Note: the PDK is modified. The flow below ran on ASAP7 with modified .lib files, in which the cells' delays, pin capacitances and power were randomly rescaled. The results are therefore not those of the original ASAP7. The other PDK files (.lef, .gds, wire RC) are unchanged.

==> src/rtl/compress_sched.sv <==
// compress_sched: classifies each slice of a frame by its large-counter count and dispatches it
// to the tower-encoding or sketch-sensing engine. Define COMPRESS_TIMEOUT_EN for the wait watchdog.

module compress_sched #(
  parameter int          NUM_COUNTER = 10,
  parameter int          NUM_SLICE   = 3,
  parameter logic [31:0] THRESHOLD   = 32'd30,
  parameter int          SENSE_COL   = 3
`ifdef COMPRESS_TIMEOUT_EN
  , parameter int        TIMEOUT_CYC = 64
`endif
) (
  input  logic                         SYS_CLK,
  input  logic                         RESET,
  input  logic                         Frame_start,
  input  logic                         Counter_valid,
  input  logic [31:0]                  Counter,
  output logic                         Counter_ready,
  output logic                         Te_start,
  output logic [$clog2(NUM_SLICE)-1:0] Te_slice,
  input  logic                         Te_done,
  output logic                         Ss_start,
  output logic [$clog2(NUM_SLICE)-1:0] Ss_slice,
  input  logic                         Ss_done,
  output logic [NUM_SLICE-1:0]         Route_map,
  output logic                         Busy,
  output logic                         Frame_done,
  output logic                         Err_timeout
);

  localparam int SW = $clog2(NUM_SLICE);
  localparam int CW = (NUM_COUNTER > 1) ? $clog2(NUM_COUNTER) : 1;
  localparam int LW = $clog2(NUM_COUNTER + 1);

  typedef enum logic [2:0] {
    S_IDLE, S_INGEST, S_DECIDE, S_ISSUE, S_WAIT, S_DONE
  } state_e;

  state_e               state_q, state_d;
  logic [SW-1:0]        slice_q, slice_d;
  logic [CW-1:0]        cnt_q, cnt_d;
  logic [LW-1:0]        large_q, large_d;
  logic                 route_q, route_d;
  logic [NUM_SLICE-1:0] route_map_q, route_map_d;
  logic                 te_start_q, te_start_d, ss_start_q, ss_start_d;
  logic [SW-1:0]        te_slice_q, te_slice_d, ss_slice_q, ss_slice_d;
  logic                 ready_q, ready_d, busy_q, busy_d, frame_done_q, frame_done_d;
  logic                 accept, is_large, done_sel;
`ifdef COMPRESS_TIMEOUT_EN
  localparam int WW = $clog2(TIMEOUT_CYC + 1);
  logic [WW-1:0] wait_q, wait_d;
  logic          err_q, err_d;
`endif

  assign accept   = Counter_valid & ready_q;
  assign is_large = (Counter >= THRESHOLD);
  assign done_sel = route_q ? Ss_done : Te_done;

  // NOTE: every variable gets its hold value first, so no path through the case infers a latch.
  always_comb begin
    state_d     = state_q;
    slice_d     = slice_q;
    cnt_d       = cnt_q;
    large_d     = large_q;
    route_d     = route_q;
    route_map_d = route_map_q;
`ifdef COMPRESS_TIMEOUT_EN
    wait_d      = wait_q;
    err_d       = err_q;
`endif
    case (state_q)
      S_IDLE: if (Frame_start) begin
        slice_d     = '0;
        cnt_d       = '0;
        large_d     = '0;
        route_map_d = '0;
`ifdef COMPRESS_TIMEOUT_EN
        err_d       = 1'b0;
`endif
        state_d     = S_INGEST;
      end
      S_INGEST: if (accept) begin
        if (is_large) large_d = large_q + LW'(1);
        if (cnt_q == CW'(NUM_COUNTER - 1)) state_d = S_DECIDE;
        else                               cnt_d   = cnt_q + CW'(1);
      end
      S_DECIDE: begin
        route_d              = (32'(large_q) <= 32'(SENSE_COL));
        route_map_d[slice_q] = route_d;
        state_d              = S_ISSUE;
      end
      S_ISSUE: begin
`ifdef COMPRESS_TIMEOUT_EN
        wait_d  = '0;
`endif
        state_d = S_WAIT;
      end
      S_WAIT: begin
        if (done_sel) begin
          if (slice_q == SW'(NUM_SLICE - 1)) begin
            state_d = S_DONE;
          end else begin
            slice_d = slice_q + SW'(1);
            cnt_d   = '0;
            large_d = '0;
            state_d = S_INGEST;
          end
        end
`ifdef COMPRESS_TIMEOUT_EN
        else if (wait_q == WW'(TIMEOUT_CYC - 1)) begin
          err_d   = 1'b1;
          state_d = S_IDLE;
        end else begin
          wait_d = wait_q + WW'(1);
        end
`endif
      end
      S_DONE:  state_d = S_IDLE;
      default: state_d = S_IDLE;
    endcase

    // Outputs are registered, so they are derived from the state being entered.
    ready_d      = (state_d == S_INGEST);
    busy_d       = (state_d != S_IDLE);
    frame_done_d = (state_d == S_DONE);
    ss_start_d   = (state_d == S_ISSUE) &&  route_d;
    te_start_d   = (state_d == S_ISSUE) && !route_d;
    ss_slice_d   = ss_start_d ? slice_q : '0;
    te_slice_d   = te_start_d ? slice_q : '0;
  end

  // NOTE: sequential state uses non-blocking assignments so all flops update from pre-edge values.
  always_ff @(posedge SYS_CLK or posedge RESET) begin
    if (RESET) begin
      state_q      <= S_IDLE;
      slice_q      <= '0;
      cnt_q        <= '0;
      large_q      <= '0;
      route_q      <= 1'b0;
      route_map_q  <= '0;
      te_start_q   <= 1'b0;
      ss_start_q   <= 1'b0;
      te_slice_q   <= '0;
      ss_slice_q   <= '0;
      ready_q      <= 1'b0;
      busy_q       <= 1'b0;
      frame_done_q <= 1'b0;
`ifdef COMPRESS_TIMEOUT_EN
      wait_q       <= '0;
      err_q        <= 1'b0;
`endif
    end else begin
      state_q      <= state_d;
      slice_q      <= slice_d;
      cnt_q        <= cnt_d;
      large_q      <= large_d;
      route_q      <= route_d;
      route_map_q  <= route_map_d;
      te_start_q   <= te_start_d;
      ss_start_q   <= ss_start_d;
      te_slice_q   <= te_slice_d;
      ss_slice_q   <= ss_slice_d;
      ready_q      <= ready_d;
      busy_q       <= busy_d;
      frame_done_q <= frame_done_d;
`ifdef COMPRESS_TIMEOUT_EN
      wait_q       <= wait_d;
      err_q        <= err_d;
`endif
    end
  end

  assign Counter_ready = ready_q;
  assign Te_start      = te_start_q;
  assign Te_slice      = te_slice_q;
  assign Ss_start      = ss_start_q;
  assign Ss_slice      = ss_slice_q;
  assign Route_map     = route_map_q;
  assign Busy          = busy_q;
  assign Frame_done    = frame_done_q;
`ifdef COMPRESS_TIMEOUT_EN
  assign Err_timeout   = err_q;
`else
  assign Err_timeout   = 1'b0;
`endif

endmodule

==> config.mk <==
export PLATFORM = asap7
export DESIGN_NAME = compress_sched
export DESIGN_NICKNAME = d
export VERILOG_FILES = /design/src/rtl/compress_sched.sv
export SDC_FILE = /design/constraint.sdc
export NUM_CORES = 1
export LEC_CHECK = 0
export BC_NLDM_LIB_FILES = /design/modified/asap7sc7p5t_AO_RVT_FF_nldm_211120.lib /design/modified/asap7sc7p5t_INVBUF_RVT_FF_nldm_220122.lib /design/modified/asap7sc7p5t_OA_RVT_FF_nldm_211120.lib /design/modified/asap7sc7p5t_SIMPLE_RVT_FF_nldm_211120.lib /design/modified/asap7sc7p5t_SEQ_RVT_FF_nldm_220123.lib
export BUFFER_PORTS_ARGS = -buffer_cell BUFx2_ASAP7_75t_R
export CAP_MARGIN = 15
export CORE_UTILIZATION = 48
export CORNER = BC
export DETAILED_ROUTE_END_ITERATION = 6
export GPL_TIMING_DRIVEN = 0
export MAX_ROUTING_LAYER = M5
export PLACE_DENSITY = 0.86
export SLEW_MARGIN = 20
export SYNTH_ARGS = -nofsm -noshare
export SYNTH_HDL_FRONTEND = slang
export SYNTH_SLANG_ARGS = --single-unit
export TNS_END_PERCENT = 10
==> constraint.sdc <==
# times in ps, capacitances in fF
create_clock -name SYS_CLK -period 420 [get_ports SYS_CLK]
set_clock_uncertainty 15 [all_clocks]
set_input_delay 63 -clock SYS_CLK [delete_from_list [all_inputs] [get_ports SYS_CLK]]
set_output_delay 63 -clock SYS_CLK [all_outputs]
set_load 1 [all_outputs]
==> asap7_excerpts/config.mk <==
# Some lines of asap7/config.mk
# A value set with ?= is a default, which the design's own settings replace.
export DONT_USE_CELLS          = *x1p*_ASAP7* *xp*_ASAP7*
export DONT_USE_CELLS          += SDF* ICG*
export IO_PLACER_H             ?= M4
export IO_PLACER_V             ?= M5
export MIN_ROUTING_LAYER       ?= M2
export MIN_CLK_ROUTING_LAYER   ?= M4
export MAX_ROUTING_LAYER       ?= M7
==> asap7_excerpts/tech.lef <==
# Some lines of asap7/lef/asap7_tech_1x_201209.lef
LAYER M1
  TYPE ROUTING ;
  DIRECTION VERTICAL ;
  PITCH 0.036 ;
  WIDTH 0.018 ;
END M1
LAYER M2
  TYPE ROUTING ;
  DIRECTION HORIZONTAL ;
  WIDTH 0.018 ;
  PITCH 0.045 0.036 ;
END M2
LAYER M3
  TYPE ROUTING ;
  DIRECTION VERTICAL ;
  PITCH 0.036 ;
  WIDTH 0.018 ;
END M3
LAYER M4
  TYPE ROUTING ;
  DIRECTION HORIZONTAL ;
  PITCH 0.048 ;
  WIDTH 0.024 ;
END M4
LAYER M5
  TYPE ROUTING ;
  DIRECTION VERTICAL ;
  PITCH 0.048 ;
  WIDTH 0.024 ;
END M5
LAYER M6
  TYPE ROUTING ;
  DIRECTION HORIZONTAL ;
  PITCH 0.064 ;
  WIDTH 0.032 ;
END M6
LAYER M7
  TYPE ROUTING ;
  DIRECTION VERTICAL ;
  PITCH 0.064 ;
  WIDTH 0.032 ;
  TYPE ROUTING ;
  DIRECTION VERTICAL ;
END M7
# Some lines of asap7/lef/asap7sc7p5t_28_R_1x_220121a.lef
SITE asap7sc7p5t
  CLASS CORE ;
  SIZE 0.054 BY 0.270 ;
END asap7sc7p5t
==> asap7_excerpts/setRC.tcl <==
# Some lines of asap7/setRC.tcl
# Resistance in kohm and capacitance in fF, per um of wire. Final timing uses extracted values instead.
set_layer_rc -layer M2 -resistance 4.62311E-02 -capacitance 1.84542E-01
set_layer_rc -layer M3 -resistance 3.63251E-02 -capacitance 1.53955E-01
set_layer_rc -layer M4 -resistance 2.03083E-02 -capacitance 1.89434E-01
set_layer_rc -layer M5 -resistance 1.93005E-02 -capacitance 1.71593E-01
set_layer_rc -layer M6 -resistance 1.18619E-02 -capacitance 1.76146E-01
set_layer_rc -layer M7 -resistance 1.25311E-02 -capacitance 1.47030E-01
set_wire_rc -signal -resistance 3.23151E-02 -capacitance 1.73323E-01
set_wire_rc -clock -resistance 5.13971E-02 -capacitance 1.44549E-01
==> asap7_excerpts/modified/cells.lib <==
/* Modified .lib (not the original ASAP7 values) */
/* An excerpt, not the whole library; the values are the modified ones that the flow read. It holds,
   for a selection of cell families, the type with the most total area after synthesis (run 1). Some
   cells of the worst setup path after synthesis (run 1) are included. Some of that path's arcs have
   their delay table, with only the index points near the path's slews and loads. Where several
   tables fit an arc's edges, the slowest sets its delay; tables that set no delay on this path are
   left out. The other tables are samples, cut to their first index points. All files have the units
   and conditions of the first. Other cells, attributes and tables are omitted. */
/* /design/modified/asap7sc7p5t_AO_RVT_FF_nldm_211120.lib (modified) */
library (asap7sc7p5t_AO_RVT_FF_nldm_211120) {
  delay_model : table_lookup;
  capacitive_load_unit (1,ff);
  leakage_power_unit : "1pW";
  time_unit : "1ps";
  voltage_unit : "1V";
  input_threshold_pct_fall : 50;
  input_threshold_pct_rise : 50;
  nom_voltage : 0.77;
  output_threshold_pct_fall : 50;
  output_threshold_pct_rise : 50;
  slew_lower_threshold_pct_fall : 10;
  slew_lower_threshold_pct_rise : 10;
  slew_upper_threshold_pct_fall : 90;
  slew_upper_threshold_pct_rise : 90;
  lu_table_template (delay_template_7x7_x1) {
    variable_1 : input_net_transition;
    variable_2 : total_output_net_capacitance;
  }
  cell (AO21x1_ASAP7_75t_R) {
    area : 0.08748;
    leakage_power () {
      value : 174.692;
    }
    pin (Y) {
      direction : output;
      function : "(A1 * A2) + (B)";
    }
    pin (A1) {
      direction : input;
      capacitance : 0.638608;
      rise_capacitance : 0.638608;
      fall_capacitance : 0.629945;
    }
    pin (A2) {
      direction : input;
      capacitance : 0.653198;
      rise_capacitance : 0.653198;
      fall_capacitance : 0.653021;
    }
    pin (B) {
      direction : input;
      capacitance : 0.653497;
      rise_capacitance : 0.645623;
      fall_capacitance : 0.653497;
    }
  }
  cell (AO21x2_ASAP7_75t_R) {
    area : 0.10206;
    pin (Y) {
      direction : output;
      function : "(A1 * A2) + (B)";
      timing () {
        related_pin : "B";
        timing_sense : positive_unate;
        timing_type : combinational;
        when : "(!A1 * A2)";
        cell_fall (delay_template_7x7_x1) {
          index_1 ("5, 10");
          index_2 ("2.88, 5.76, 11.52");
          values ( \
            "37.3982, 44.8721, 57.9643", \
            "39.4537, 46.9214, 60.0337" \
          );
        }
      }
    }
    pin (A1) {
      direction : input;
      capacitance : 0.638224;
      rise_capacitance : 0.638224;
      fall_capacitance : 0.631294;
    }
    pin (A2) {
      direction : input;
      capacitance : 0.654625;
      rise_capacitance : 0.654546;
      fall_capacitance : 0.654625;
    }
    pin (B) {
      direction : input;
      capacitance : 0.654885;
      rise_capacitance : 0.647474;
      fall_capacitance : 0.654885;
    }
  }
}
/* /design/modified/asap7sc7p5t_INVBUF_RVT_FF_nldm_220122.lib (modified) */
library (asap7sc7p5t_INVBUF_RVT_FF_nldm_211120) {
  lu_table_template (delay_template_7x7_x1) {
    variable_1 : input_net_transition;
    variable_2 : total_output_net_capacitance;
  }
  power_lut_template (power_template_7x7_x1) {
    variable_1 : input_transition_time;
    variable_2 : total_output_net_capacitance;
  }
  cell (BUFx2_ASAP7_75t_R) {
    area : 0.0729;
    leakage_power () {
      value : 165.259;
    }
    pin (Y) {
      direction : output;
      function : "A";
      timing () {
        related_pin : "A";
        timing_sense : positive_unate;
        timing_type : combinational;
        cell_rise (delay_template_7x7_x1) {
          index_1 ("5, 10");
          index_2 ("1.44, 2.88");
          values ( \
            "15.7846, 18.6293", \
            "17.6812, 20.5187" \
          );
        }
      }
    }
    pin (A) {
      direction : input;
      capacitance : 0.669369;
      rise_capacitance : 0.669369;
      fall_capacitance : 0.668979;
    }
  }
  cell (INVx1_ASAP7_75t_R) {
    area : 0.04374;
    leakage_power () {
      value : 53.1644;
    }
    pin (Y) {
      direction : output;
      function : "!A";
      timing () {
        related_pin : "A";
        timing_sense : negative_unate;
        timing_type : combinational;
        cell_rise (delay_template_7x7_x1) {
          index_1 ("5, 10");
          index_2 ("0.72, 1.44");
          values ( \
            "6.43508, 8.88193", \
            "8.26634, 10.9655" \
          );
        }
      }
      internal_power () {
        related_pin : "A";
        rise_power (power_template_7x7_x1) {
          index_1 ("5, 10, 20");
          index_2 ("0.72, 1.44");
          values ( \
            "0.271638, 0.279762", \
            "0.261541, 0.266431", \
            "0.265068, 0.266979" \
          );
        }
      }
    }
    pin (A) {
      direction : input;
      capacitance : 0.704227;
      rise_capacitance : 0.704188;
      fall_capacitance : 0.704227;
    }
  }
}
/* /design/modified/asap7sc7p5t_OA_RVT_FF_nldm_211120.lib (modified) */
library (asap7sc7p5t_OA_RVT_FF_nldm_211120) {
  lu_table_template (delay_template_7x7_x1) {
    variable_1 : input_net_transition;
    variable_2 : total_output_net_capacitance;
  }
  cell (OA211x2_ASAP7_75t_R) {
    area : 0.11664;
    leakage_power () {
      value : 185.68;
    }
    pin (Y) {
      direction : output;
      function : "(A1 * B * C) + (A2 * B * C)";
    }
    pin (A1) {
      direction : input;
      capacitance : 0.698104;
      rise_capacitance : 0.692264;
      fall_capacitance : 0.698104;
    }
    pin (A2) {
      direction : input;
      capacitance : 0.735841;
      rise_capacitance : 0.735386;
      fall_capacitance : 0.735841;
    }
    pin (B) {
      direction : input;
      capacitance : 0.563752;
      rise_capacitance : 0.563752;
      fall_capacitance : 0.555075;
    }
    pin (C) {
      direction : input;
      capacitance : 0.576967;
      rise_capacitance : 0.576967;
      fall_capacitance : 0.566493;
    }
  }
  cell (OA33x2_ASAP7_75t_R) {
    area : 0.1458;
    pin (Y) {
      direction : output;
      function : "(A1 * B1) + (A1 * B2) + (A1 * B3) + (A2 * B1) + (A2 * B2) + (A2 * B3) + (A3 * B1) + (A3 * B2) + (A3 * B3)";
      timing () {
        related_pin : "A2";
        timing_sense : positive_unate;
        timing_type : combinational;
        when : "(!A1 * !A3 * B1 * B2 * B3)";
        cell_fall (delay_template_7x7_x1) {
          index_1 ("20, 40");
          index_2 ("2.88, 5.76");
          values ( \
            "47.8228, 54.3843", \
            "54.1052, 60.6568" \
          );
        }
      }
    }
    pin (A1) {
      direction : input;
      capacitance : 0.746305;
      rise_capacitance : 0.745135;
      fall_capacitance : 0.746305;
    }
    pin (A2) {
      direction : input;
      capacitance : 0.708735;
      rise_capacitance : 0.707103;
      fall_capacitance : 0.708735;
    }
    pin (A3) {
      direction : input;
      capacitance : 0.791469;
      rise_capacitance : 0.791469;
      fall_capacitance : 0.782203;
    }
    pin (B1) {
      direction : input;
      capacitance : 0.79056;
      rise_capacitance : 0.780803;
      fall_capacitance : 0.79056;
    }
    pin (B2) {
      direction : input;
      capacitance : 0.765501;
      rise_capacitance : 0.755665;
      fall_capacitance : 0.765501;
    }
    pin (B3) {
      direction : input;
      capacitance : 0.83706;
      rise_capacitance : 0.83706;
      fall_capacitance : 0.836658;
    }
  }
  cell (OAI22x1_ASAP7_75t_R) {
    area : 0.1458;
    pin (Y) {
      direction : output;
      function : "(!A1 * !A2) + (!B1 * !B2)";
      timing () {
        related_pin : "B1";
        timing_sense : negative_unate;
        timing_type : combinational;
        when : "(A1 * A2 * !B2)";
        cell_rise (delay_template_7x7_x1) {
          index_1 ("5, 10, 20");
          index_2 ("0.72, 1.44");
          values ( \
            "12.2569, 14.7802", \
            "13.8429, 16.3798", \
            "16.5833, 19.3932" \
          );
        }
      }
    }
    pin (A1) {
      direction : input;
      capacitance : 1.54496;
      rise_capacitance : 1.52386;
      fall_capacitance : 1.54496;
    }
    pin (A2) {
      direction : input;
      capacitance : 1.7224;
      rise_capacitance : 1.7224;
      fall_capacitance : 1.72116;
    }
    pin (B1) {
      direction : input;
      capacitance : 1.42466;
      rise_capacitance : 1.42288;
      fall_capacitance : 1.42466;
    }
    pin (B2) {
      direction : input;
      capacitance : 1.61155;
      rise_capacitance : 1.61155;
      fall_capacitance : 1.59032;
    }
  }
}
/* /design/modified/asap7sc7p5t_SIMPLE_RVT_FF_nldm_211120.lib (modified) */
library (asap7sc7p5t_SIMPLE_RVT_FF_nldm_250407) {
  lu_table_template (delay_template_7x7) {
    variable_1 : input_net_transition;
    variable_2 : total_output_net_capacitance;
  }
  power_lut_template (power_template_7x7) {
    variable_1 : input_transition_time;
    variable_2 : total_output_net_capacitance;
  }
  cell (AND2x2_ASAP7_75t_R) {
    area : 0.08748;
    pin (Y) {
      direction : output;
      function : "(A * B)";
      timing () {
        related_pin : "A";
        timing_sense : positive_unate;
        timing_type : combinational;
        cell_fall (delay_template_7x7) {
          index_1 ("10, 20, 40, 80");
          index_2 ("1.44, 2.88");
          values ( \
            "22.2612, 25.3072", \
            "26.7512, 29.7987", \
            "33.8602, 37.0421", \
            "43.929, 47.3765" \
          );
        }
      }
    }
    pin (A) {
      direction : input;
      capacitance : 0.62208;
      rise_capacitance : 0.62208;
      fall_capacitance : 0.60966;
    }
    pin (B) {
      direction : input;
      capacitance : 0.634712;
      rise_capacitance : 0.633753;
      fall_capacitance : 0.634712;
    }
  }
  cell (AND2x4_ASAP7_75t_R) {
    area : 0.1458;
    pin (Y) {
      direction : output;
      function : "(A * B)";
      timing () {
        related_pin : "A";
        timing_sense : positive_unate;
        timing_type : combinational;
        cell_fall (delay_template_7x7) {
          index_1 ("20, 40");
          index_2 ("5.76, 11.52");
          values ( \
            "29.0297, 34.1906", \
            "36.068, 41.3362" \
          );
        }
      }
    }
    pin (A) {
      direction : input;
      capacitance : 1.24112;
      rise_capacitance : 1.24112;
      fall_capacitance : 1.21625;
    }
    pin (B) {
      direction : input;
      capacitance : 1.19603;
      rise_capacitance : 1.19391;
      fall_capacitance : 1.19603;
    }
  }
  cell (AND3x1_ASAP7_75t_R) {
    area : 0.08748;
    cell_leakage_power : 81.2477;
    leakage_power () {
      value : 81.2477;
    }
    pin (Y) {
      direction : output;
      function : "(A * B * C)";
    }
    pin (A) {
      direction : input;
      capacitance : 0.718654;
      rise_capacitance : 0.717664;
      fall_capacitance : 0.718654;
    }
    pin (B) {
      direction : input;
      capacitance : 0.673692;
      rise_capacitance : 0.673692;
      fall_capacitance : 0.661404;
    }
    pin (C) {
      direction : input;
      capacitance : 0.709959;
      rise_capacitance : 0.709959;
      fall_capacitance : 0.696826;
    }
  }
  cell (NAND2x1_ASAP7_75t_R) {
    area : 0.08748;
    cell_leakage_power : 87.6274;
    leakage_power () {
      value : 87.6274;
    }
    pin (Y) {
      direction : output;
      function : "(!A) + (!B)";
      timing () {
        related_pin : "A";
        timing_sense : negative_unate;
        timing_type : combinational;
        cell_rise (delay_template_7x7) {
          index_1 ("5, 10");
          index_2 ("0.72, 1.44");
          values ( \
            "9.07328, 11.4159", \
            "10.991, 13.3476" \
          );
        }
      }
    }
    pin (A) {
      direction : input;
      capacitance : 1.53215;
      rise_capacitance : 1.53215;
      fall_capacitance : 1.48434;
    }
    pin (B) {
      direction : input;
      capacitance : 1.53438;
      rise_capacitance : 1.53209;
      fall_capacitance : 1.53438;
    }
  }
  cell (NOR2x1_ASAP7_75t_R) {
    area : 0.08748;
    cell_leakage_power : 78.4427;
    leakage_power () {
      value : 78.4427;
    }
    pin (Y) {
      direction : output;
      function : "(!A * !B)";
      timing () {
        related_pin : "A";
        timing_sense : negative_unate;
        timing_type : combinational;
        cell_rise (delay_template_7x7) {
          index_1 ("5, 10");
          index_2 ("0.72, 1.44");
          values ( \
            "7.07036, 9.03887", \
            "8.34035, 10.3717" \
          );
        }
      }
    }
    pin (A) {
      direction : input;
      capacitance : 1.25286;
      rise_capacitance : 1.21066;
      fall_capacitance : 1.25286;
    }
    pin (B) {
      direction : input;
      capacitance : 1.26982;
      rise_capacitance : 1.26982;
      fall_capacitance : 1.26756;
    }
  }
  cell (OR4x1_ASAP7_75t_R) {
    area : 0.10206;
    cell_leakage_power : 68.2901;
    leakage_power () {
      value : 68.2901;
    }
    pin (Y) {
      direction : output;
      function : "(A) + (B) + (C) + (D)";
      timing () {
        related_pin : "A";
        timing_sense : positive_unate;
        timing_type : combinational;
        cell_rise (delay_template_7x7) {
          index_1 ("5, 10, 20");
          index_2 ("0.72, 1.44, 2.88");
          values ( \
            "9.86772, 11.9051, 15.7262", \
            "11.2776, 13.3175, 17.1497", \
            "13.2212, 15.3017, 19.1665" \
          );
        }
      }
      internal_power () {
        related_pin : "D";
        rise_power (power_template_7x7) {
          index_1 ("5, 10");
          index_2 ("0.72, 1.44");
          values ( \
            "0.477801, 0.493358", \
            "0.473662, 0.489476" \
          );
        }
      }
    }
    pin (A) {
      direction : input;
      capacitance : 0.689777;
      rise_capacitance : 0.689777;
      fall_capacitance : 0.688149;
    }
    pin (B) {
      direction : input;
      capacitance : 0.644327;
      rise_capacitance : 0.632251;
      fall_capacitance : 0.644327;
    }
    pin (C) {
      direction : input;
      capacitance : 0.642951;
      rise_capacitance : 0.629649;
      fall_capacitance : 0.642951;
    }
    pin (D) {
      direction : input;
      capacitance : 0.661965;
      rise_capacitance : 0.647504;
      fall_capacitance : 0.661965;
    }
  }
  cell (TIEHIx1_ASAP7_75t_R) {
    area : 0.04374;
    cell_leakage_power : 1.19349;
    leakage_power () {
      value : 1.19349;
    }
    pin (H) {
      direction : output;
      function : "1";
    }
  }
}
/* /design/modified/asap7sc7p5t_SEQ_RVT_FF_nldm_220123.lib (modified) */
library (asap7sc7p5t_SEQ_RVT_FF_nldm_220123) {
  lu_table_template (delay_template_7x7) {
    variable_1 : input_net_transition;
    variable_2 : total_output_net_capacitance;
  }
  power_lut_template (passive_power_template_7x1) {
    variable_1 : input_transition_time;
  }
  cell (DFFASRHQNx1_ASAP7_75t_R) {
    area : 0.37908;
    leakage_power () {
      value : 358.461;
    }
    pin (QN) {
      direction : output;
      function : "IQN";
      timing () {
        related_pin : "CLK";
        timing_sense : non_unate;
        timing_type : rising_edge;
        cell_fall (delay_template_7x7) {
          index_1 ("5, 10");
          index_2 ("2.88, 5.76, 11.52");
          values ( \
            "66.3944, 80.0737, 102.134", \
            "68.5782, 82.2534, 104.313" \
          );
        }
      }
    }
    pin (CLK) {
      direction : input;
      capacitance : 0.714476;
      rise_capacitance : 0.714476;
      fall_capacitance : 0.7142;
      internal_power () {
        when : "(!D * !RESETN * !SETN * !QN)";
        rise_power (passive_power_template_7x1) {
          index_1 ("5, 10, 20");
          values ( \
            "0.35457, 0.34944, 0.34447" \
          );
        }
      }
    }
    pin (D) {
      direction : input;
      capacitance : 0.885269;
      rise_capacitance : 0.885269;
      fall_capacitance : 0.881126;
    }
    pin (RESETN) {
      direction : input;
      capacitance : 1.14013;
      rise_capacitance : 1.14013;
      fall_capacitance : 1.13643;
    }
    pin (SETN) {
      direction : input;
      capacitance : 1.65353;
      rise_capacitance : 1.6502;
      fall_capacitance : 1.65353;
    }
    ff (IQN,IQNN) {
      clear : "!SETN";
      clocked_on : "CLK";
      next_state : "!D";
      preset : "!RESETN";
    }
  }
}
Results with the modified .lib:
Yosys cells after proc, flatten, opt, wreduce, memory -nomap -nowiden --
Index checks and enable logic that the tools add are counted. Widths: inputs -> output; s select.
Word-level totals: input port bits 38, word-level logic and storage cells 77, register bits after elaboration 26
Operators by class: bitwise gates (word level) 1, equal/unequal tests 15, $lt $le $gt $ge 4, reduce and logical (&&, ||, !) cells 13, muxes and demuxes 28, add/subtract/negate cells 3
Operator list (count):
- $ge 32x5->1 const B | 1
- $mux 4 | 7
- $pmux 4 s3 | 2
- $mux 3 | 6
- $pmux 3 s5 | 1
- $ne 2x2->1 const B | 6
- $reduce_and 6->1 | 2
- $mux 2 | 5
- $eq 3x2->1 const B | 3
- $add 4x1->4 const B | 2
- $eq 3x1->1 const B | 2
- $eq 3x3->1 const B | 2
- $pmux 3 s2 | 1
- $reduce_bool 3->1 | 2
- $eq 4x4->1 const B | 1
- $le 4x2->1 const B | 1
- $pmux 2 s2 | 1
- $reduce_and 4->1 | 1
- $reduce_bool 2->1 | 2
- $bwmux 3 | 1
- $logic_and 1x1->1 | 3
- $logic_not 3->1 | 1
- $lt 2x3->1 const B | 1
- $mux 1 | 3
- other kinds (7) | 7

Logic depth before layout (Yosys ltp) --
Gate-level depths: netlist (run 1).
depth in word-level cells 7, gate-level depth with buffers 7

Least setup slack after synthesis (run 1) --
No wires, ideal clock.
path kind reg2reg, start register route_q, end register large_q[1], cell stages (with the launch flop) 7, library setup time 25.4 ps, slack 103.1 ps, arrival 276.5 ps, period minus slack after synthesis 316.9 ps, required time 379.6 ps, cell sequence DFFASRHQNx1 AND2x2 AO21x2 OA33x2 AND2x4 OA211x2 OAI22x1
On the way: word-level cells in the longest chain between the ends 3
RTL lines:
- start: declaration | RTL line 43 | logic route_q, route_d;
- start signal: assignment | RTL line 157 | route_q <= route_d;
- $mux 1 | RTL line 57 | assign done_sel = route_q ? Ss_done : Te_done;
- $ne 2x2->1 (no line)
- $reduce_and 6->1 (no line)
- end signal: assignment | RTL line 156 | large_q <= large_d;
- end: declaration | RTL line 42 | logic [LW-1:0] large_q, large_d;
Every way passes these cells. A chain may end at the register's enable or synchronous reset.

Final worst setup path (run 1) --
start register route_q, end register large_q[3]
Same word-level chain as after synthesis.

Use of the excerpt's cells after synthesis (run 1) --
Cells by type:
- DFFASRHQNx1 | count 26, area 9.856 sq um
- INVx1 | count 37, area 1.618 sq um
- OR4x1 | count 11, area 1.123 sq um
- AO21x1 | count 11, area 0.962 sq um
- AND3x1 | count 8, area 0.700 sq um
- NOR2x1 | count 7, area 0.612 sq um
- OA211x2 | count 5, area 0.583 sq um
- AND2x2 | count 6, area 0.525 sq um
- NAND2x1 | count 5, area 0.437 sq um
- OAI22x1 | count 3, area 0.437 sq um
- BUFx2 | count 3, area 0.219 sq um
- AND2x4 | count 1, area 0.146 sq um
- OA33x2 | count 1, area 0.146 sq um
- AO21x2 | count 1, area 0.102 sq um
- TIEHIx1 | count 1, area 0.044 sq um
- types not in the excerpt (15) | count 33, area 3.485 sq um
- all cells | count 159, area 20.995 sq um

Cell delays on the worst setup path before layout (run 1) --
No wires, ideal clock.
Launch: path kind reg2reg, launch clock arrival 0.0 ps
Arc by arc:
- DFFASRHQNx1 | arc CLK to QN, edge in and out rise to fall, input transition 0.0 ps, fanout 3, load capacitance 2.89 fF, cell delay 64.3 ps, arrival at the output 64.3 ps
- AND2x2 | arc A to Y, edge in and out fall to fall, input transition 38.2 ps, fanout 1, load capacitance 0.65 fF, cell delay 31.5 ps, arrival at the output 95.8 ps
- AO21x2 | arc B to Y, edge in and out fall to fall, input transition 8.8 ps, fanout 4, load capacitance 3.48 fF, cell delay 40.5 ps, arrival at the output 136.3 ps
- OA33x2 | arc A2 to Y, edge in and out fall to fall, input transition 23.7 ps, fanout 3, load capacitance 3.34 fF, cell delay 50.0 ps, arrival at the output 186.3 ps
- AND2x4 | arc A to Y, edge in and out fall to fall, input transition 23.2 ps, fanout 9, load capacitance 7.89 fF, cell delay 32.1 ps, arrival at the output 218.4 ps
- OA211x2 | arc C to Y, edge in and out fall to fall, input transition 18.1 ps, fanout 1, load capacitance 1.42 fF, cell delay 42.3 ps, arrival at the output 260.6 ps
- OAI22x1 | arc B1 to Y, edge in and out fall to rise, input transition 15.2 ps, fanout 1, load capacitance 0.89 fF, cell delay 15.9 ps, arrival at the output 276.5 ps
At the end point: arrival 276.5 ps, required time 379.6 ps, slack 103.1 ps

Results with the modified .lib:
==> flow_metrics.env, run 1 <==
export IMPL_vias=1649
export IMPL_synth_top_cell_by_area="DFFASRHQNx1"
export IMPL_die_w_um=8.613
export IMPL_min_period_over_period_pct=80.44
export IMPL_cts_tree="built"
export IMPL_cp_start_kind="flip-flop"
export IMPL_synth_area_leaders="DFFASRHQNx1 47%, INVx1 7.7%, OR4x1 5.3%, AO21x1 4.6%, OR3x1 3.8%"
export IMPL_hp_class="in2async"
export IMPL_drive_above_1_share_pct=35.15
export IMPL_die_h_um=8.613
export IMPL_netlist_area_leader_share_pct=46.94
export IMPL_regArea_um2=9.856
export IMPL_required_ps=437
export IMPL_fp_row_count=24
export IMPL_firstDrtPassIters=3
export IMPL_clk_path_buf_depth=2
export IMPL_final_hold_viol_count=0
export IMPL_status="completed"
export IMPL_finish_utilization_pct=65.25
export IMPL_setup_slack_ps=82.16
export IMPL_nets=278
export IMPL_remaining_drc_errors=0
export IMPL_syn2layout_area_growth_pct=31.60
export IMPL_ys_seq_elements=26
export IMPL_gp_routability_congestion=0.5748
export IMPL_ios=51
export IMPL_drt_total_wl_um=377
export IMPL_dieArea_um2=74.18
export IMPL_clockRootBuffer="BUFx2"
export IMPL_slew_viol_final=0
export IMPL_ir_drop_mv=3.596
export IMPL_postSynth_asyncResetShare_pct=100.0
export IMPL_endpoint_kind="flip-flop"
export IMPL_dpl_hpwl_um=324.6
export IMPL_ys_warn_count=1
export IMPL_slowest_stage="DFFASRHQNx1"
export IMPL_slowest_delay_ps=81
export IMPL_p_leak_uw=0.02193
export IMPL_grt_overflow=0
export IMPL_clk_pin_slew_worst_paths_ps=50
export IMPL_drtIter0Drc=27
export IMPL_synthCells=159
export IMPL_max_freq_mhz=2960
export IMPL_synth_most_common_cell="INVx1"
export IMPL_power_uw=428.7
export IMPL_vias_per_cell=5.746
export IMPL_grt_start_max_net_pins=15
export IMPL_htree_levels=1
export IMPL_yosysSeqAreaShare_pct=46.94
export IMPL_post_cts_setup_buffers=0
export IMPL_period_needed_ps=337.8
export IMPL_rsz0062_at_grt="no"
export IMPL_port_buffers=48
export IMPL_netlist_top_cells_count="37 x INVx1, 26 x DFFASRHQNx1, 11 x AO21x1, 11 x OR4x1, 9 x OR3x1"
export IMPL_ys_types=30
export IMPL_max_cap_viol_count=0
export IMPL_setup_viol=0
export IMPL_start_util_pct=49.59
export IMPL_grt_pass1_vias=1595
export IMPL_synthesis_area_um2=21.00
export IMPL_worst_pin_slew_ps=76.78
export IMPL_synth_flop_cell="DFFASRHQNx1"
export IMPL_crit_fanout=9
export IMPL_finalSetupTns_ps=0
export IMPL_wl_per_cell_um=1.314
export IMPL_syn_area_per_cell_um2=0.1320
export IMPL_powerDensity_nw_per_um2=15520
export IMPL_grt_pass1_wl_um=649
export IMPL_clock_sinks=26
export IMPL_ant_nets=0
export IMPL_grt_use_total_pct=8.418
export IMPL_clk_latency_ps=51
export IMPL_whs_ps=9.434
export IMPL_crit_type="reg2reg"
export IMPL_fillerInstances=234
export IMPL_place_ws_ps=93.20
export IMPL_slew_headroom_pct=76.01
export IMPL_multi_input_area_um2=9.010
export IMPL_diodes=0
export IMPL_cts_buffers_inserted=3
export IMPL_worstPathCellList="AND2x2, AO21x2, OA33x2, AND2x4, OA211x2, OAI22x1"
export IMPL_core_area_um2=42.34
export IMPL_crit_arrival_ps=354
export IMPL_worst_r2r_setup_slack_ps=82
-- path summary, 6_finish.rpt --
path | from | to | depth (start not counted)
max | route_q$_DFF_PP0_ | large_q[3]$_DFFE_PP0P_ | 6
min | RESET | large_q[2]$_DFFE_PP0P_ | 3
max reg2reg | route_q$_DFF_PP0_ | large_q[3]$_DFFE_PP0P_ | 6
min reg2reg | large_q[3]$_DFFE_PP0P_ | large_q[3]$_DFFE_PP0P_ | 1
max in group asynchronous | RESET | state_q[2]$_DFF_PP0_ | 4
min in group SYS_CLK | Counter_valid | state_q[1]$_DFF_PP0_ | 3
-- metrics by stage --
step / std cells / cell area, um^2
2_1_floorplan: 184 / 22.09
3_3_place_gp: 280 / 26.99
3_5_place_dp: 282 / 27.28
4_1_cts: 287 / 27.63
5_1_grt: 287 / 27.63
6_report: 287 / 27.63
-- kinds of logic (layout without fill, tap and decap cells) --
group | Yosys count | in the layout | synth area share [%]
simple gates | 58 | 58 | 26.46
buf+inv | 42 | 97 | 9.722
compound gates | 31 | 31 | 16.46
flops | 26 | 26 | 46.94
other cells | 2 | 27 | 0.4167
-- layout make-up --
type / instances / area share [%]
flip-flops and latches: 26 / 35.67
multi-input cells: 89 / 32.61
repair buffers: 51 / 13.98
inverters: 37 / 5.858
well taps: 48 / 5.066
tie cells: 27 / 4.274
plain buffers: 5 / 1.530
clock buffers: 3 / 0.7916
clock inverters: 1 / 0.2111
-- flip-flops by register name (all words and copies together), names as in the netlist, 2 cells and up --
register,flops
Te_slice,2
state_q,3
Route_map,3
slice_q,2
large_q,4
Ss_slice,2
cnt_q,4
-- power by group --
part           leakage (uW)  total [uW]  switching (uW)  internal, uW
combinational        0.0164         243             112           131
clock              0.000301        49.6            35.6          14.0
sequential          0.00524         136            24.1           112
total                0.0219         429             172           257
-- per-layer routing --
metal  track usage [%]  vias to the layer above  wire (um)
M7                   -                        -          0
M6                   -                        0          0
M5               2.529                        0         16
M4               2.194                       19         38
M3               12.32                      114        177
M2               14.59                      845        145
M1                   -                      671          -
-- repair_timing --
item	4_1_cts	5_1_grt
hold buffers	1	0
setup endpoints to repair	0	0
endpoints found under the hold margin	5	0
gates resized for setup	0	0
-- critical path, delay by kind of cell, from the launching register on --
family | cells | cell delay (ps)
DFF | 1 | 81
AOI/OAI and AO/OA | 4 | 154
and+or+nand+nor | 2 | 65
-- cells in the final DEF (no fill, tap or decap), types with 2 or more instances in the layout --
cell / netlist / final
AND4x2: 2 / 2
OAI21x1: 3 / 3
OA211x2: 5 / 5
AO22x2: 2 / 2
AND2x2: 6 / 6
INVx1: 37 / 37
OR5x1: 2 / 2
BUFx2: 3 / 55
NOR2x1: 7 / 7
AND3x1: 8 / 8
BUFx6f: 0 / 2
OR3x1: 9 / 9
OAI22x1: 3 / 3
OR4x1: 11 / 11
AND4x1: 4 / 4
OA21x2: 3 / 3
AO21x1: 11 / 11
TIEHIx1: 1 / 26
DFFASRHQNx1: 26 / 26
NAND2x1: 5 / 5
Power figures use the tool's default switching activity.
==> inputs of run 2 (changes only) <==
Clock period 420 ps to 350 ps, I/O delays scaled along.
Results with the modified .lib:
==> run 2 against run 1 <==
Compared with the run above:
- worst setup slack worse by 69 ps
- die area stayed put
- critical path depth stayed put
- core utilization is 0.17 points higher
- combinational power is 20% higher
- sequential cell count stayed put
- hold slack better by 4.4 ps
- fmax is 0.36% higher
- global-route usage stayed put
- count of clock-buffer cells in the layout stayed put
- power is 20% higher
- sequential share of layout area is 0.094 points lower
- highest routed layer unchanged
==> flow_metrics.env, run 2 (synthesis gave the netlist of run 1 again) <==
export IMPL_status="completed"
export IMPL_fillerInstances=235
export IMPL_clk_pin_slew_worst_paths_ps=50
export IMPL_remaining_drc_errors=0
export IMPL_vias=1642
export IMPL_gp_routability_congestion=0.5748
export IMPL_ant_nets=0
export IMPL_grt_pass1_vias=1595
export IMPL_ios=51
export IMPL_core_area_um2=42.34
export IMPL_cts_tree="built"
export IMPL_ir_drop_mv=4.312
export IMPL_final_cell_area_um2=27.70
export IMPL_final_hold_viol_count=0
export IMPL_powerDensity_nw_per_um2=18580
export IMPL_max_cap_viol_count=0
export IMPL_rr_worst_depth=6
export IMPL_diodes=0
export IMPL_crit_arrival_ps=354
export IMPL_placed_area_um2=27.28
export IMPL_finalSetupTns_ps=0
export IMPL_fp_row_count=24
export IMPL_biggestRegsByFlops="cnt_q x4, large_q x4"
export IMPL_worstPathCellList="AND2x2, AO21x2, OA33x2, AND2x4, OA211x2, OAI22x1"
export IMPL_final_cell_mix="56 x BUFx2, 37 x INVx1, 26 x DFFASRHQNx1, 26 x TIEHIx1"
export IMPL_crit_fanout=9
export IMPL_grt_start_max_net_pins=15
export IMPL_power_uw=514.7
export IMPL_cp_start_kind="flip-flop"
export IMPL_r2r_end="large_q[1]$_DFFE_PP0P_"
export IMPL_rsz0062_at_grt="no"
export IMPL_min_period_over_period_pct=96.18
export IMPL_wl_per_cell_um=1.309
export IMPL_start_util_pct=49.59
export IMPL_p_leak_uw=0.02201
export IMPL_setup_viol=0
export IMPL_slew_headroom_pct=75.87
export IMPL_worst_r2r_setup_slack_ps=13
export IMPL_max_freq_mhz=2971
export IMPL_slowest_delay_ps=81
export IMPL_final_common_cell="BUFx2"
export IMPL_worst_pin_slew_ps=77.22
export IMPL_clk_path_buf_depth=2
export IMPL_endpoint_kind="flip-flop"
export IMPL_clockRootBuffer="BUFx2"
export IMPL_grt_use_total_pct=8.418
export IMPL_die_w_um=8.613
export IMPL_firstDrtPassIters=4
export IMPL_syn2layout_area_growth_pct=31.95
export IMPL_htree_levels=1
export IMPL_slew_viol_final=0
export IMPL_drive_above_1_share_pct=35.42
export IMPL_cts_resized_gates=0
export IMPL_dp_cells=282
export IMPL_clock_sinks=26
export IMPL_drt_total_wl_um=377
export IMPL_slowest_stage="DFFASRHQNx1"
export IMPL_die_h_um=8.613
export IMPL_dpl_hpwl_um=324.6
export IMPL_port_buffers=48
export IMPL_required_ps=368
export IMPL_hp_class="in2async"
export IMPL_dieArea_um2=74.18
export IMPL_nets=279
export IMPL_vias_per_cell=5.701
export IMPL_drtIter0Drc=17
export IMPL_period_needed_ps=336.6
export IMPL_crit_type="reg2reg"
export IMPL_clk_latency_ps=51
export IMPL_cts_buffers_inserted=3
export IMPL_instances_no_fill=288
export IMPL_regToRegStartpoint="route_q$_DFF_PP0_"
export IMPL_grt_pass1_wl_um=649
export IMPL_grt_overflow=0
run 2: cell types whose count changed in the layout (fill, tap and decap cells not counted):
cell	delta
BUFx2	+1
run 2: routing by layer:
metal | GRT usage (%) | vias up | routed length [um]
M1 | - | 673 | -
M2 | 14.59 | 834 | 146
M3 | 12.32 | 114 | 176
M4 | 2.194 | 21 | 38
M5 | 2.529 | 0 | 16
M6 | - | 0 | 0
M7 | - | - | 0
run 2: final cells by class:
class / instances / area [um^2] / share of cell area [%]
clock inverters: 1 / 0.05832 / 0.2105
repair buffers: 52 / 3.937 / 14.21
multi-input cells: 89 / 9.010 / 32.53
well taps: 48 / 1.400 / 5.053
inverters: 37 / 1.618 / 5.842
flip-flops and latches: 26 / 9.856 / 35.58
plain buffers: 5 / 0.4228 / 1.526
tie cells: 27 / 1.181 / 4.263
clock buffers: 3 / 0.2187 / 0.7895
run 2: worst max path at each step:
| stage | startpoint | to | slack, ps | depth (start not counted) |
|---|---|---|---|---|
| 2_1_floorplan | route_q$_DFF_PP0_ | large_q[1]$_DFFE_PP0P_ | 33 | 6 |
| 3_3_place_gp | route_q$_DFF_PP0_ | large_q[1]$_DFFE_PP0P_ | 24 | 6 |
| 3_5_place_dp | route_q$_DFF_PP0_ | large_q[1]$_DFFE_PP0P_ | 23 | 6 |
| 6_report | route_q$_DFF_PP0_ | large_q[1]$_DFFE_PP0P_ | 13 | 6 |
| 5_1_grt | route_q$_DFF_PP0_ | large_q[1]$_DFFE_PP0P_ | 6 | 6 |
| 4_1_cts | route_q$_DFF_PP0_ | large_q[3]$_DFFE_PP0P_ | 14 | 6 |
run 2: through the flow:
stage          util [%]  hold slack (ps)  worst slack [ps]
2_1_floorplan         -            44.47             33.14
4_1_cts           65.43            13.75             14.20
6_report          65.43            13.79             13.37
3_3_place_gp      63.74            46.13             24.17
5_1_grt           65.43            13.19             6.496
3_5_place_dp      64.43            47.84             23.20
run 2: report_power, final:
part,internal (uW),switching (uW)
logic,157,135
registers,135,28.8
clock network,16.9,42.9
total,308,206
run 2: timing repair:
action | 4_1_cts | 5_1_grt
endpoints found under the hold margin | 5 | 0
hold buffers | 2 | 0
setup buffers | 0 | 0
run 2: critical path, delay by kind of cell (launching register included):
family	cells	cell delay [ps]
AO/OA/AOI/OAI	4	154
flip-flops	1	81
AND/OR/NAND/NOR	2	65
==> inputs of run 3 (changes only) <==
Settings changed: CELL_PAD_IN_SITES_DETAIL_PLACEMENT set to 1, CELL_PAD_IN_SITES_GLOBAL_PLACEMENT set to 2, CORE_UTILIZATION 48 to 32, PLACE_DENSITY 0.86 to 0.9.
Results with the modified .lib:
==> run 3 against run 2 <==
Compared with the run above:
- hold slack got worse by 0.94 ps
- largest power group unchanged
- worst setup slack got worse by 0.90 ps
- largest cell class unchanged
- count of clock-buffer cells in the layout rose by 1
- routed wire length grew 11%
==> flow_metrics.env, run 3 (synthesis gave the netlist of run 1 again) <==
export IMPL_port_buffers=48
export IMPL_clk_pin_slew_worst_paths_ps=54
export IMPL_post_cts_setup_buffers=0
export IMPL_final_common_cell="BUFx2"
export IMPL_crit_arrival_ps=356
export IMPL_worstPathCellList="AND2x2, AO21x2, OA33x2, AND2x4, OA211x2, OAI22x1"
export IMPL_cts_resized_gates=0
export IMPL_r2r_end="large_q[3]$_DFFE_PP0P_"
export IMPL_rr_worst_depth=6
export IMPL_grt_overflow=0
export IMPL_worst_r2r_setup_slack_ps=12
export IMPL_dpl_hpwl_um=340.8
export IMPL_drt_total_wl_um=417
export IMPL_clock_sinks=26
export IMPL_final_cell_area_um2=27.91
export IMPL_crit_buf_inv=0
export IMPL_min_period_over_period_pct=96.44
export IMPL_place_ws_ps=23.70
export IMPL_clockRootBuffer="BUFx2"
export IMPL_gp_routability_congestion=0.5824
export IMPL_slew_headroom_pct=56.98
export IMPL_endpoint_kind="flip-flop"
export IMPL_cts_buffers_inserted=3
export IMPL_clk_latency_ps=53
export IMPL_ant_nets=0
export IMPL_finalSetupTns_ps=0
export IMPL_p_leak_uw=0.02203
export IMPL_max_cap_viol_count=0
export IMPL_placed_area_um2=27.29
export IMPL_drtIter0Drc=12
export IMPL_start_util_pct=33.33
export IMPL_grt_start_max_net_pins=27
export IMPL_ios=51
export IMPL_cts_tree="built"
export IMPL_die_h_um=10.10
export IMPL_endpoint="large_q[3]$_DFFE_PP0P_"
export IMPL_drive_above_1_share_pct=35.02
export IMPL_crit_type="reg2reg"
export IMPL_ir_drop_mv=3.364
export IMPL_vias=1649
export IMPL_firstDrtPassIters=3
export IMPL_syn2layout_area_growth_pct=32.92
export IMPL_clk_path_buf_depth=2
export IMPL_period_needed_ps=337.5
export IMPL_die_w_um=10.10
export IMPL_grt_pass1_wl_um=697
export IMPL_status="completed"
export IMPL_wl_per_cell_um=1.414
export IMPL_grt_pass1_vias=1657
export IMPL_htree_levels=1
export IMPL_slowest_delay_ps=82
export IMPL_crit_fanout=9
export IMPL_setup_slack_ps=12.47
export IMPL_vias_per_cell=5.590
export IMPL_powerDensity_nw_per_um2=19660
export IMPL_cp_startpoint="route_q$_DFF_PP0_"
export IMPL_rsz0062_at_grt="no"
export IMPL_grt_use_total_pct=6.891
export IMPL_slew_viol_final=0
export IMPL_nets=276
export IMPL_hp_class="in2async"
export IMPL_setup_viol=0
export IMPL_cp_start_kind="flip-flop"
export IMPL_remaining_drc_errors=0
export IMPL_diodes=0
export IMPL_max_freq_mhz=2963
export IMPL_dieArea_um2=102.0
export IMPL_worst_pin_slew_ps=137.7
export IMPL_crit_cells=6
export IMPL_core_area_um2=63.00
export IMPL_fp_row_count=29
export IMPL_biggestRegsByFlops="cnt_q x4, large_q x4"
export IMPL_slowest_stage="DFFASRHQNx1"
export IMPL_required_ps=368
export IMPL_final_cell_mix="55 x BUFx2, 36 x INVx1, 26 x DFFASRHQNx1, 26 x TIEHIx1"
export IMPL_instances_no_fill=295
export IMPL_path_delay_family="compound AO/OA/AOI/OAI gates"
export IMPL_whs_ps=12.85
export IMPL_final_hold_viol_count=0
export IMPL_dp_cells=290
export IMPL_regToRegStartpoint="route_q$_DFF_PP0_"
==> run 3: worst reg2reg max path: cells and delay by family (launching register included) <==
family          cells  stage delay, ps
compound gates      4             155
flops               1              82
simple gates        2              66
==> run 3: where the power goes <==
part	internal [uW]	switching [uW]
combinational	155	136
sequential	135	29.0
clock	47.4	46.4
==> run 3: per-stage QoR <==
| stage | power [uW] | utilization (%) |
|---|---|---|
| 2_1_floorplan | 417.8 | - |
| 3_3_place_gp | 456.1 | 43.30 |
| 3_5_place_dp | 458.3 | 43.32 |
| 4_1_cts | 552.1 | 44.30 |
| 5_1_grt | 567.2 | 44.30 |
| 6_report | 548.5 | 44.30 |
==> run 3: worst min path at each step <==
| stage | depth (start not counted) | startpoint | end | slack, ps |
|---|---|---|---|---|
| global placement | 1 | route_q$_DFF_PP0_ | route_q$_DFF_PP0_ | 46 |
| floorplan | 1 | large_q[3]$_DFFE_PP0P_ | large_q[3]$_DFFE_PP0P_ | 44 |
| CTS | 3 | RESET | Ss_slice[1]$_DFF_PP0_ | 14 |
| detailed placement | 1 | route_q$_DFF_PP0_ | route_q$_DFF_PP0_ | 47 |
| finish | 3 | RESET | Ss_slice[0]$_DFF_PP0_ | 13 |
| global route | 3 | RESET | slice_q[1]$_DFFE_PP0P_ | 15 |
==> run 3: per-layer routing <==
layer / vias to the layer above / global-route usage, % / wire length [um]
M6: 0 / - / 0
M2: 890 / 12.11 / 174
M4: 13 / 2.393 / 43
M5: 0 / 1.691 / 11
M7: - / - / 0
M1: 667 / - / -
M3: 79 / 9.801 / 187
==> run 3: repair_timing <==
item,CTS,global route
hold buffers,1,0
endpoints found under the hold margin,14,0
setup endpoints to repair,0,0
==> run 3: cell type report <==
type                            instances  area, um^2
Timing Repair Buffer                   49       3.572
Buffer                                  5      0.4228
Tie cell                               27       1.181
Fill cell                             461       35.09
Inverter                               37       1.633
Sequential cell                        26       9.856
Tap cell                               58       1.691
Clock buffer                            4      0.5395
Multi-Input combinational cell         89       9.010
